### src/rtl/imem_arb_pkg.sv
// Shared definitions for the instruction-memory fetch arbiter.
// Optional feature macro: IMEM_ARB_PERF_COUNTERS_EN (per-requester grant/wait counters).
package imem_arb_pkg;

    // Width of each performance counter
    localparam int PERF_CNT_W = 32;

    // Requester-index width: a single requester still needs one tag bit
    function automatic int tag_width(input int n);
        return (n <= 2) ? 1 : $clog2(n);
    endfunction

    // LSB of requester idx's slice in a flattened address bus
    function automatic int addr_lsb(input int idx, input int aw);
        return idx * aw;
    endfunction

endpackage

### src/rtl/arb_tag_fifo.sv
// Synchronous tag FIFO: remembers which requester issued each outstanding read.
// Push when full and pop when empty are ignored.
module arb_tag_fifo #(
    parameter int DEPTH = 4,
    parameter int WIDTH = 1
) (
    input  logic                     clock,
    input  logic                     reset,
    input  logic                     push,
    input  logic [WIDTH-1:0]         push_data,
    input  logic                     pop,
    output logic [WIDTH-1:0]         pop_data,
    output logic [$clog2(DEPTH):0]   count,
    output logic                     full,
    output logic                     empty
);

    localparam int PW = $clog2(DEPTH);
    localparam int CW = PW + 1;

    logic [WIDTH-1:0] mem_q [DEPTH];
    logic [WIDTH-1:0] mem_d [DEPTH];
    logic [PW-1:0]    wr_ptr_q, wr_ptr_d;
    logic [PW-1:0]    rd_ptr_q, rd_ptr_d;
    logic [CW-1:0]    count_q, count_d;
    logic             do_push, do_pop;

    assign full     = (count_q == CW'(DEPTH));
    assign empty    = (count_q == '0);
    assign count    = count_q;
    assign pop_data = mem_q[rd_ptr_q];

    // Next-state: pointers wrap naturally since DEPTH is a power of two
    always_comb begin
        do_push  = push & ~full;
        do_pop   = pop & ~empty;
        mem_d    = mem_q;
        if (do_push) mem_d[wr_ptr_q] = push_data;
        wr_ptr_d = wr_ptr_q + PW'(do_push);
        rd_ptr_d = rd_ptr_q + PW'(do_pop);
        count_d  = count_q + CW'(do_push) - CW'(do_pop);
    end

    // Control state is reset; storage contents need not be
    always_ff @(posedge clock) begin
        if (reset) begin
            wr_ptr_q <= '0;
            rd_ptr_q <= '0;
            count_q  <= '0;
        end else begin
            wr_ptr_q <= wr_ptr_d;
            rd_ptr_q <= rd_ptr_d;
            count_q  <= count_d;
        end
    end

    // Tag storage
    always_ff @(posedge clock) begin
        mem_q <= mem_d;
    end

endmodule

### src/rtl/imem_fetch_arbiter.sv
// Round-robin arbiter sharing one instruction-memory read port among NUM_REQ
// fetch units. Ready depends only on registered state and mem_ready, so there
// is no combinational loop through a requester's read strobe. Responses are
// returned in order to their issuer using a tag FIFO.
// Optional: define IMEM_ARB_PERF_COUNTERS_EN to add perf_grants / perf_wait.
module imem_fetch_arbiter
    import imem_arb_pkg::*;
#(
    parameter int NUM_REQ         = 2,
    parameter int DATA_WIDTH      = 32,
    parameter int ADDRESS_BITS    = 20,
    parameter int MAX_OUTSTANDING = 4
) (
    input  logic                            clock,
    input  logic                            reset,
    input  logic [NUM_REQ-1:0]              req_read,
    input  logic [NUM_REQ*ADDRESS_BITS-1:0] req_read_address,
    output logic [NUM_REQ-1:0]              req_ready,
    output logic [NUM_REQ-1:0]              req_valid,
    output logic [DATA_WIDTH-1:0]           req_out_data,
    output logic [ADDRESS_BITS-1:0]         req_out_addr,
    output logic                            mem_read,
    output logic [ADDRESS_BITS-1:0]         mem_read_address,
    input  logic                            mem_ready,
    input  logic                            mem_valid,
    input  logic [DATA_WIDTH-1:0]           mem_out_data,
    input  logic [ADDRESS_BITS-1:0]         mem_out_addr,
    output logic                            resp_error
`ifdef IMEM_ARB_PERF_COUNTERS_EN
    ,
    output logic [NUM_REQ*PERF_CNT_W-1:0]   perf_grants,
    output logic [NUM_REQ*PERF_CNT_W-1:0]   perf_wait
`endif
);

    localparam int TAG_W = tag_width(NUM_REQ);
    localparam int CNT_W = $clog2(MAX_OUTSTANDING) + 1;

    logic [TAG_W-1:0] owner_q, owner_d;
    logic             resp_error_q, resp_error_d;
    logic             accept;
    logic             pop;
    logic [TAG_W-1:0] head_tag;
    logic [CNT_W-1:0] fifo_count;
    logic             fifo_full, fifo_empty;

    // Responses are broadcast; only req_valid is steered
    assign req_out_data = mem_out_data;
    assign req_out_addr = mem_out_addr;
    assign mem_read     = accept;
    assign resp_error   = resp_error_q;

    // Grant the owner only; mux the owner's address to memory
    always_comb begin
        req_ready        = '0;
        mem_read_address = '0;
        for (int i = 0; i < NUM_REQ; i++) begin
            if (owner_q == TAG_W'(i)) begin
                req_ready[i]     = ~reset & mem_ready & ~fifo_full;
                mem_read_address = req_read_address[addr_lsb(i, ADDRESS_BITS) +: ADDRESS_BITS];
            end
        end
        accept = |(req_read & req_ready);
    end

    // Pop on any response while tags are outstanding; steer valid by head tag
    always_comb begin
        pop       = mem_valid & ~fifo_empty & ~reset;
        req_valid = '0;
        for (int i = 0; i < NUM_REQ; i++) begin
            req_valid[i] = pop & (head_tag == TAG_W'(i));
        end
    end

    // Owner rotates every cycle regardless of accept; orphan responses latch the error
    always_comb begin
        owner_d      = (owner_q == TAG_W'(NUM_REQ - 1)) ? '0 : owner_q + TAG_W'(1);
        resp_error_d = resp_error_q | (mem_valid & fifo_empty);
    end

    // Owner pointer and sticky error flag
    always_ff @(posedge clock) begin
        if (reset) begin
            owner_q      <= '0;
            resp_error_q <= 1'b0;
        end else begin
            owner_q      <= owner_d;
            resp_error_q <= resp_error_d;
        end
    end

    arb_tag_fifo #(
        .DEPTH (MAX_OUTSTANDING),
        .WIDTH (TAG_W)
    ) u_tag_fifo (
        .clock     (clock),
        .reset     (reset),
        .push      (accept),
        .push_data (owner_q),
        .pop       (pop),
        .pop_data  (head_tag),
        .count     (fifo_count),
        .full      (fifo_full),
        .empty     (fifo_empty)
    );

`ifdef IMEM_ARB_PERF_COUNTERS_EN
    logic [PERF_CNT_W-1:0] grants_q [NUM_REQ];
    logic [PERF_CNT_W-1:0] grants_d [NUM_REQ];
    logic [PERF_CNT_W-1:0] wait_q   [NUM_REQ];
    logic [PERF_CNT_W-1:0] wait_d   [NUM_REQ];

    // Count accepts and stalled-read cycles per requester; wrap naturally
    always_comb begin
        perf_grants = '0;
        perf_wait   = '0;
        for (int i = 0; i < NUM_REQ; i++) begin
            grants_d[i] = grants_q[i] + PERF_CNT_W'(req_read[i] & req_ready[i]);
            wait_d[i]   = wait_q[i] + PERF_CNT_W'(req_read[i] & ~req_ready[i]);
            perf_grants[i*PERF_CNT_W +: PERF_CNT_W] = grants_q[i];
            perf_wait[i*PERF_CNT_W +: PERF_CNT_W]   = wait_q[i];
        end
    end

    // Performance counter registers
    always_ff @(posedge clock) begin
        for (int i = 0; i < NUM_REQ; i++) begin
            if (reset) begin
                grants_q[i] <= '0;
                wait_q[i]   <= '0;
            end else begin
                grants_q[i] <= grants_d[i];
                wait_q[i]   <= wait_d[i];
            end
        end
    end
`endif

    // Occupancy is observable only through full/empty at this level
    logic unused_count;
    assign unused_count = ^fifo_count;

endmodule

### config.mk
export PLATFORM = ihp-sg13g2
export DESIGN_NAME = imem_fetch_arbiter
export DESIGN_NICKNAME = d
export VERILOG_FILES = /design/src/rtl/imem_arb_pkg.sv /design/src/rtl/arb_tag_fifo.sv /design/src/rtl/imem_fetch_arbiter.sv
export SDC_FILE = /design/constraint.sdc
export NUM_CORES = 1
export LEC_CHECK = 0
export BUFFER_PORTS_ARGS = -buffer_cell sg13g2_buf_4
export CAP_MARGIN = 20
export CORE_UTILIZATION = 34
export DETAILED_ROUTE_END_ITERATION = 12
export PLACE_DENSITY = 0.89
export SYNTH_ARGS = -nofsm -noshare
export SYNTH_HDL_FRONTEND = slang
export SYNTH_SLANG_ARGS = --single-unit
### constraint.sdc
create_clock -name clock -period 1.2 [get_ports clock]
set_clock_uncertainty 0.1 [all_clocks]
set_input_delay 0.24 -clock clock [delete_from_list [all_inputs] [get_ports clock]]
set_output_delay 0.24 -clock clock [all_outputs]
set_load 0.05 [all_outputs]
==> results of run 1 <==
-- layer usage --
metal,share of wire,vias up,GRT usage
Metal1,-,538,-
Metal2,0.46,423,0.125
Metal3,0.51,32,0.0923
Metal4,0.024,0,0.00602
Metal5,0,-,0
-- final cells by class --
cell class	instances	area [um^2]	area share
Clock inverter	1	5.44	0.00176
Multi-Input combinational cell	74	1010	0.327
Sequential cell	13	644	0.208
Tie cell	13	94.3	0.0304
Inverter	1	5.44	0.00176
Clock buffer	3	43.5	0.0141
Timing Repair Buffer	93	1290	0.417
-- state kept, by name, indices dropped and copies added (netlist names) --
signal	cells
u_tag_fifo.count	3
u_tag_fifo.rd_ptr_q	2
owner_q	1
resp_error	1
u_tag_fifo.mem_q	4
u_tag_fifo.wr_ptr_q	2
-- how the worst min path moves through the flow --
stage | end | slack [ps]
2_1_floorplan | u_tag_fifo.mem_q[2] | 200
3_3_place_gp | resp_error | 180
3_5_place_dp | resp_error | 180
4_1_cts | resp_error | 190
5_1_grt | resp_error | 220
6_report | resp_error | 190
-- power groups by stage --
stage          combinational [mW]  sequential [mW]  clock, mW
2_1_floorplan               0.396            0.637          0
3_5_place_dp                0.402            0.638          0
4_1_cts                     0.417            0.632      0.193
6_report                    0.420            0.632      0.184
3_3_place_gp                0.396            0.636          0
5_1_grt                     0.443            0.633      0.207
-- cells in the final DEF, fill, tap and decap left out --
cell type / netlist / layout
buf_4: 1 / 74
mux2_1: 24 / 24
tiehi: 1 / 13
buf_1: 55 / 13
dfrbpq_1: 13 / 9
nor2_1: 7 / 7
buf_8: 2 / 6
nand3b_1: 5 / 5
nand2b_1: 5 / 4
dfrbpq_2: 0 / 4
nor2b_2: 0 / 3
and2_1: 3 / 3
nand3_1: 3 / 3
o21ai_1: 3 / 3
a21oi_1: 4 / 3
buf_2: 0 / 3
nor2b_1: 5 / 2
inv_1: 1 / 2
xor2_1: 2 / 2
a21o_1: 2 / 2
xnor2_1: 2 / 2
nor2_2: 1 / 1
nand2b_2: 0 / 1
a21oi_2: 0 / 1
nand2_2: 1 / 1
a221oi_1: 1 / 1
mux4_1: 1 / 1
nor3_2: 0 / 1
mux2_2: 1 / 1
or4_2: 1 / 1
nor3_1: 2 / 1
or3_1: 1 / 1
-- critical path, cell delays in order (launching register included) --
cell	delay (ps)
dfrbpq_2	200
nand2b_1	100
a221oi_1	160
buf_4	150
buf_8	90
-- cell families (layout without fill, tap and decap cells) --
group                     count (synthesis)  in the layout  share of synthesized area
AOI/OAI and AO/OA                        10             10                     0.0494
xor gates and xnor gates                  4              4                     0.0277
buffers and inverters                    59             98                      0.223
DFF                                      13             13                      0.304
muxes                                    26             26                      0.236
other                                     1             13                    0.00347
and+or+nand+nor                          34             34                      0.157
-- repair_timing --
item / in CTS / in global routing
setup buffers: 5 / 1
pin swaps: 1 / 1
setup endpoints to repair: 23 / 31
gates resized for setup: 14 / 5
==> impl_metrics.yaml, run 1 <==
worst_setup_path:
  criticalPathCategory: "reg2out"
  worst_setup_path_start_kind: "flop"
  crit_end: "mem_read"
  worstReg2RegEnd: "u_tag_fifo.mem_q[0]"
  r2r_cells: 7
  timing.critical_path.required_ps: 860
  cp.arrival_ps: 880
  timing.rr.start: "owner_q"
  cp-end-kind: "output pin"
  r2r_slack_ps: -10
  worstPathMaxFanout: 4
  crit_start: "owner_q"
sta:
  timing.fmax_mhz: 818
  fin_hold_ws_ps: 192
  setup_viol_count_final: 9
  finalSetupTns_ps: -64.5
  slew_headroom: 0.938
  period_needed_ps: 1220
  rsz0062_at_grt: "yes"
  maxSlewViolCount: 0
  worst_pin_slew_ps: 156
  hold_viol_final: 0
  setup_slack_ps: -23.1
  drv_fanout: 0
  period_share: 1.02
floorplan:
  coreArea_um2: 5880
  design.die.area_um2: 12900
  die_x_um: 113
  ios: 176
  n_tap_cell: 0
  start_util: 0.356
  rows: 20
  die_height_um: 113
routing:
  wl_metal4_um: 135
  drtIter0Drc: 68
  metal2Wirelength_mm: 2.56
  wl_mm: 5.54
  postRouteAntennaNets: 0
  drt-pass1-iter-count: 4
  num_vias: 993
  viasPerCell: 5.02
  wire_per_inst_um: 28.0
  drc: 0
  dr_wl_metal3_mm: 2.85
global_routing:
  first_global_vias: 1038
  grt.overflow.total: 0
  antenna_found_initial: 0
  grt_pass1_wl_mm: 7.61
  grt_usage: 0.0548
  grt_max_degree: 9
worst_hold_path:
  worstHoldPathType: "reg2reg"
  hp-start: "resp_error"
  holdPathStages: 2
pwr:
  power.share.clock: 0.149
  p_leak_nw: 205
  netSwitchingFraction: 0.241
  ir_drop_mv: 2.39
  seqPwrFrac: 0.512
  combPwrFrac: 0.340
  finalPower_mw: 1.24
  internal_power_mw: 0.938
  power.density_nw_per_um2: 399
  p_sw_mw: 0.298
clocking:
  clk_latency_ps: 170
  cts-htree-levels: 1
  cts.sinks: 13
  path_clk_slew_ps: 50
  clk_path_buf_depth: 2
  cts_tree: "built"
  cts-buffers-inserted: 3
  ctsRootBufferMaster: "buf_4"
  cts_hold_buf: 0
logic_synthesis:
  ys_warn_count: 1
  yosysSeqAreaShare: 0.304
  synth.avg_cell_area_um2: 14.2
  synth_top_area_frac: 0.304
  yosysMostFrequentCell: "buf_1"
  ys_ff_latch: 13
  syn_area_um2: 2090
  yosys-top-cells-count: "buf_1 (55), mux2_1 (24), dfrbpq_1 (13)"
  synth_area_leaders: "dfrbpq_1 (30%), mux2_1 (21%), buf_1 (19%)"
  synth_ff_type: "dfrbpq_1"
  netlist_instances: 147
  yosys.area.top_type: "dfrbpq_1"
  ys_types: 26
cells_and_area:
  post-route-util: 0.527
  fin_nets: 297
  stdcell_count: 198
  stdcell_area_um2: 3100
  n_antenna_cell: 0
  syn2layout_area_growth_pct: 48.0
  drive_above_1_share: 0.490
  fillers: 326
place:
  io_buffers: 71
  post-place-ws_ps: -50.7
  place_hpwl_mm: 4.82
  dpl.cell_count: 188
  place.gp.congestion: 0.473
  place_area_um2: 2900
run:
  cap_violations: 0
status:
  status: "complete, but fails checks"
  violations: "setup timing"
(Power assumes the default switching activity.)
==> run 2: changes to the inputs <==
==> constraint.sdc (replaced) <==
create_clock -name clock -period 1.2 [get_ports clock]
set_clock_uncertainty 0.1 [all_clocks]
set_input_delay 0.24 -clock clock [delete_from_list [all_inputs] [get_ports clock]]
set_output_delay 0.24 -clock clock [all_outputs]
set_load 0.005 [all_outputs]
==> run 2 against run 1 <==
  * The flow still finishes with violations (setup timing)
  * Non-clock buffer count down 4
  * Core utilization shrank 1.1 points
  * Critical path depth did not move
  * Clock power shrank 2%
  * Critical path type unchanged
  * Critical endpoint unchanged
==> impl_metrics.yaml, run 2 (synthesized netlist as in run 1, its figures left out) <==
sta:
  timing.fmax_mhz: 828
  setup_slack_ps: -7.76
  worst_pin_slew_ps: 179
  maxSlewViolCount: 0
  hold_viol_final: 0
  rsz0062_at_grt: "yes"
  drv_fanout: 0
  period_share: 1.01
  period_needed_ps: 1210
  fin_hold_ws_ps: 198
  setup_viol_count_final: 1
  slew_headroom: 0.929
worst_hold_path:
  worstHoldPathType: "reg2reg"
  hp-start: "resp_error"
  holdPathStages: 2
clocking:
  ctsRootBufferMaster: "buf_4"
  path_clk_slew_ps: 50
  cts_tree: "built"
  cts-htree-levels: 1
  cts.sinks: 13
  clk_latency_ps: 170
  clk_path_buf_depth: 2
  cts_hold_buf: 0
  cts-buffers-inserted: 3
floorplan:
  die_x_um: 113
  n_tap_cell: 0
  start_util: 0.356
  ios: 176
  coreArea_um2: 5880
  rows: 20
  die_height_um: 113
  design.die.area_um2: 12900
worst_setup_path:
  timing.critical_path.required_ps: 860
  crit_start: "owner_q"
  timing.rr.start: "owner_q"
  cp-end-kind: "output pin"
  r2r_cells: 7
  slowest_stage: "dfrbpq_2"
  cp.arrival_ps: 870
  critical_path.max_stage_delay_ps: 210
  cp_cell_sequence: "nand2b_1, a221oi_1, buf_2, buf_8"
  worst_setup_path_start_kind: "flop"
  criticalPathCategory: "reg2out"
  worstPathMaxFanout: 4
pwr:
  power.density_nw_per_um2: 368
  ir_drop_mv: 5.44
  p_leak_nw: 208
status:
  violations: "setup timing"
  status: "complete, but fails checks"
routing:
  num_vias: 983
  drtIter0Drc: 42
  drt-pass1-iter-count: 4
  wl_mm: 5.20
  wire_per_inst_um: 26.8
  postRouteAntennaNets: 0
  viasPerCell: 5.07
  drc: 0
cells_and_area:
  drive_above_1_share: 0.469
  n_antenna_cell: 0
  mostFrequentLayoutCell: "buf_4"
  final_cell_mix: "buf_4 (73), mux2_1 (24), tiehi (13)"
  largest-register: "u_tag_fifo.mem_q"
  largest_register_ffs: 4
  fin_nets: 293
  syn2layout_area_growth_pct: 44.8
global_routing:
  grt_usage: 0.0521
  grt_max_degree: 9
  first_global_vias: 1037
  grt_pass1_wl_mm: 7.33
  antenna_found_initial: 0
  grt.overflow.total: 0
place:
  post-place-ws_ps: -23.2
  place_hpwl_mm: 4.63
  io_buffers: 71
  place.gp.congestion: 0.471
run:
  cap_violations: 0
[run 2: timing repair]
item                                    in CTS  in global routing
endpoints found under the setup margin      17                 27
pin swaps                                    1                  2
gates cloned                                 0                  0
resized for setup                            7                 10
setup buffers                                3                  1
[run 2: final timing paths]
check | endpoint | slack (ps)
worst max-delay path | mem_read | -8
worst min-delay path | resp_error | 200
worst max register to register | u_tag_fifo.wr_ptr_q[1] | 20
worst min register to register | resp_error | 200
[run 2: per-stage QoR]
stage	instances	cell area [um^2]	TNS [ps]	total power [mW]	utilization
after floorplan	159	2180	0	0.787	-
after global placement	187	2860	0	0.917	0.487
after detailed placement	187	2860	-46.2	0.922	0.487
after CTS	194	2970	0	1.11	0.505
after global routing	194	3030	-313	1.16	0.516
final	194	3030	-7.76	1.12	0.516
[run 2: final cells by class]
| cell class | count | area [um^2] |
|---|---|---|
| Fill cell | 326 | 2850 |
| Timing Repair Buffer | 89 | 1240 |
| Multi-Input combinational cell | 74 | 1000 |
| Sequential cell | 13 | 642 |
| Tie cell | 13 | 94.3 |
| Clock buffer | 3 | 43.5 |
| Clock inverter | 1 | 5.44 |
| Inverter | 1 | 5.44 |
[run 2: layer usage]
metal,global-route usage,share of wire,wire [um],vias to the layer above
Metal5,0,0,0,-
Metal1,-,-,-,531
Metal4,0.00866,0.034,175,0
Metal2,0.110,0.44,2280,418
Metal3,0.0929,0.53,2740,34
[run 2: critical path: cells and delay by family, from the launching register on]
family	cells	cell delay (ps)
DFF	1	210
and+or+nand+nor	1	100
AOI/OAI and AO/OA	1	170
buffers and inverters	2	230
[run 2: report_power, final]
group | switching (mW) | internal [mW] | total [mW]
clock network | 0.0854 | 0.0946 | 0.180
logic | 0.0881 | 0.216 | 0.304
registers | 0.0125 | 0.619 | 0.631
total | 0.186 | 0.929 | 1.12
==> run 3: changes to the inputs <==
--- a/config.mk
+++ b/config.mk
@@ -7,9 +7,11 @@
 export LEC_CHECK = 0
 export BUFFER_PORTS_ARGS = -buffer_cell sg13g2_buf_4
 export CAP_MARGIN = 20
-export CORE_UTILIZATION = 34
+export CELL_PAD_IN_SITES_DETAIL_PLACEMENT = 2
+export CELL_PAD_IN_SITES_GLOBAL_PLACEMENT = 2
+export CORE_UTILIZATION = 16
 export DETAILED_ROUTE_END_ITERATION = 12
-export PLACE_DENSITY = 0.89
+export PLACE_DENSITY = 0.88
 export SYNTH_ARGS = -nofsm -noshare
 export SYNTH_HDL_FRONTEND = slang
 export SYNTH_SLANG_ARGS = --single-unit
==> run 3 against run 2 <==
  * The run now ends clean
  * Count of clock-buffer cells in the layout is the same
  * Fmax grew 0.90%
  * Register-to-register slack is essentially flat
  * Total power grew 3.0%
  * Routed wire length grew 16%
  * Non-clock buffer count grew 3
  * Critical path depth is the same
  * Sequential share of layout area shrank 0.66 points
  * Cell count grew 1.5%
  * Via count grew 0.31%
  * Die area grew 73%
  * Critical path type unchanged
  * Largest cell class unchanged
==> impl_metrics.yaml, run 3 (synthesized netlist as in run 1, its figures left out) <==
routing:
  viasPerCell: 5.01
  num_vias: 986
  metal2Wirelength_mm: 2.98
  wl_mm: 6.01
  wire_per_inst_um: 30.5
  postRouteAntennaNets: 0
  wl_metal4_um: 116
  drtIter0Drc: 22
  drt-pass1-iter-count: 3
  drc: 0
  dr_wl_metal3_mm: 2.91
floorplan:
  n_tap_cell: 0
  start_util: 0.168
  design.die.area_um2: 22300
  rows: 29
  ios: 176
  coreArea_um2: 12500
  die_height_um: 149
  die_x_um: 149
worst_setup_path:
  worst_setup_path_start_kind: "flop"
  r2r_cells: 7
  cp-end-kind: "output pin"
  r2r_slack_ps: 10
  criticalPathCategory: "reg2out"
  worstReg2RegEnd: "u_tag_fifo.wr_ptr_q[1]"
  timing.critical_path.required_ps: 860
  worstPathMaxFanout: 4
  cp.arrival_ps: 860
  timing.rr.start: "u_tag_fifo.count[1]"
cells_and_area:
  drive_above_1_share: 0.477
  fin_nets: 296
  final_cell_mix: "buf_4 (74), mux2_1 (24), tiehi (13), buf_1 (13), dfrbpq_1 (9)"
  mostFrequentLayoutCell: "buf_4"
  stdcell_count: 197
  n_antenna_cell: 0
  fillers: 896
  largest-register: "u_tag_fifo.mem_q"
  stdcell_area_um2: 3140
  syn2layout_area_growth_pct: 49.9
  largest_register_ffs: 4
sta:
  slew_headroom: 0.942
  period_needed_ps: 1200
  worst_pin_slew_ps: 145
  period_share: 0.998
  setup_viol_count_final: 0
  rsz0062_at_grt: "yes"
  finalSetupTns_ps: 0
  timing.fmax_mhz: 835
  maxSlewViolCount: 0
  fin_hold_ws_ps: 197
  setup_slack_ps: 2.96
  hold_viol_final: 0
  drv_fanout: 0
place:
  dpl.cell_count: 186
  place_area_um2: 2860
  place.gp.congestion: 0.469
  post-place-ws_ps: -15.8
  place_hpwl_mm: 5.12
  io_buffers: 71
status:
  status: "finished clean"
clocking:
  cts-htree-levels: 1
  cts-buffers-inserted: 3
  cts_tree: "built"
  cts_hold_buf: 0
  cts.sinks: 13
  path_clk_slew_ps: 50
  clk_path_buf_depth: 2
  clk_latency_ps: 180
  ctsRootBufferMaster: "buf_4"
worst_hold_path:
  worstHoldPathType: "reg2reg"
  hp-start: "resp_error"
  min_to: "resp_error"
  holdPathStages: 2
pwr:
  p_leak_nw: 606
  power.density_nw_per_um2: 366
  ir_drop_mv: 11.4
global_routing:
  grt.overflow.total: 0
  first_global_vias: 1149
  antenna_found_initial: 0
  grt_max_degree: 9
  grt_usage: 0.0346
  grt_pass1_wl_mm: 8.54
run:
  cap_violations: 0
run 3: cell count changes in the layout (fill, tap and decap cells not counted), sizes merged:
cell / before / now
buf: 92 / 95
run 3: area by class of cell:
cell class	count	area (um^2)	share of cell area
Sequential cell	13	644	0.205
Tie cell	13	94.3	0.0301
Clock buffer	3	43.5	0.0139
Timing Repair Buffer	92	1340	0.428
Inverter	1	5.44	0.00173
Clock inverter	1	5.44	0.00173
Multi-Input combinational cell	74	1000	0.320
run 3: worst max-delay path by stage:
stage,cells after the start,slack [ps],startpoint,to
final,4,3,u_tag_fifo.count[1],mem_read
after global routing,7,-70,owner_q,u_tag_fifo.wr_ptr_q[1]
after CTS,4,-30,owner_q,mem_read_address[12]
after detailed placement,7,-20,req_read[0],u_tag_fifo.wr_ptr_q[1]
after global placement,5,-6,mem_valid,req_valid[0]
after floorplan,6,80,u_tag_fifo.count[1],u_tag_fifo.mem_q[1]
run 3: power breakdown:
| part | total (mW) | internal [mW] | switching (mW) |
|---|---|---|---|
| clock network | 0.193 | 0.0949 | 0.0973 |
| registers | 0.631 | 0.618 | 0.0123 |
| logic | 0.326 | 0.232 | 0.0940 |
run 3: worst max-delay path: stages, from the launching register on:
cell      delay, ps
dfrbpq_1        230
nor2_2           60
a221oi_1        160
buf_4           150
buf_8            70
run 3: layer usage:
metal,global-route usage,share of wire,vias up
Metal1,-,-,536
Metal2,0.0784,0.50,436
Metal3,0.0585,0.48,14
Metal4,0.00392,0.019,0
Metal5,0,0,-
run 3: through the flow:
stage	utilization	total power [mW]
floorplan	-	0.787
global placement	0.230	0.922
detailed placement	0.230	0.929
CTS	0.241	1.14
global route	0.252	1.20
finish	0.252	1.15
run 3: repair_timing:
action / in CTS / in global routing
setup buffers: 4 / 3
endpoints found under the setup margin: 24 / 28
pin swaps: 1 / 0
gates resized for setup: 11 / 10
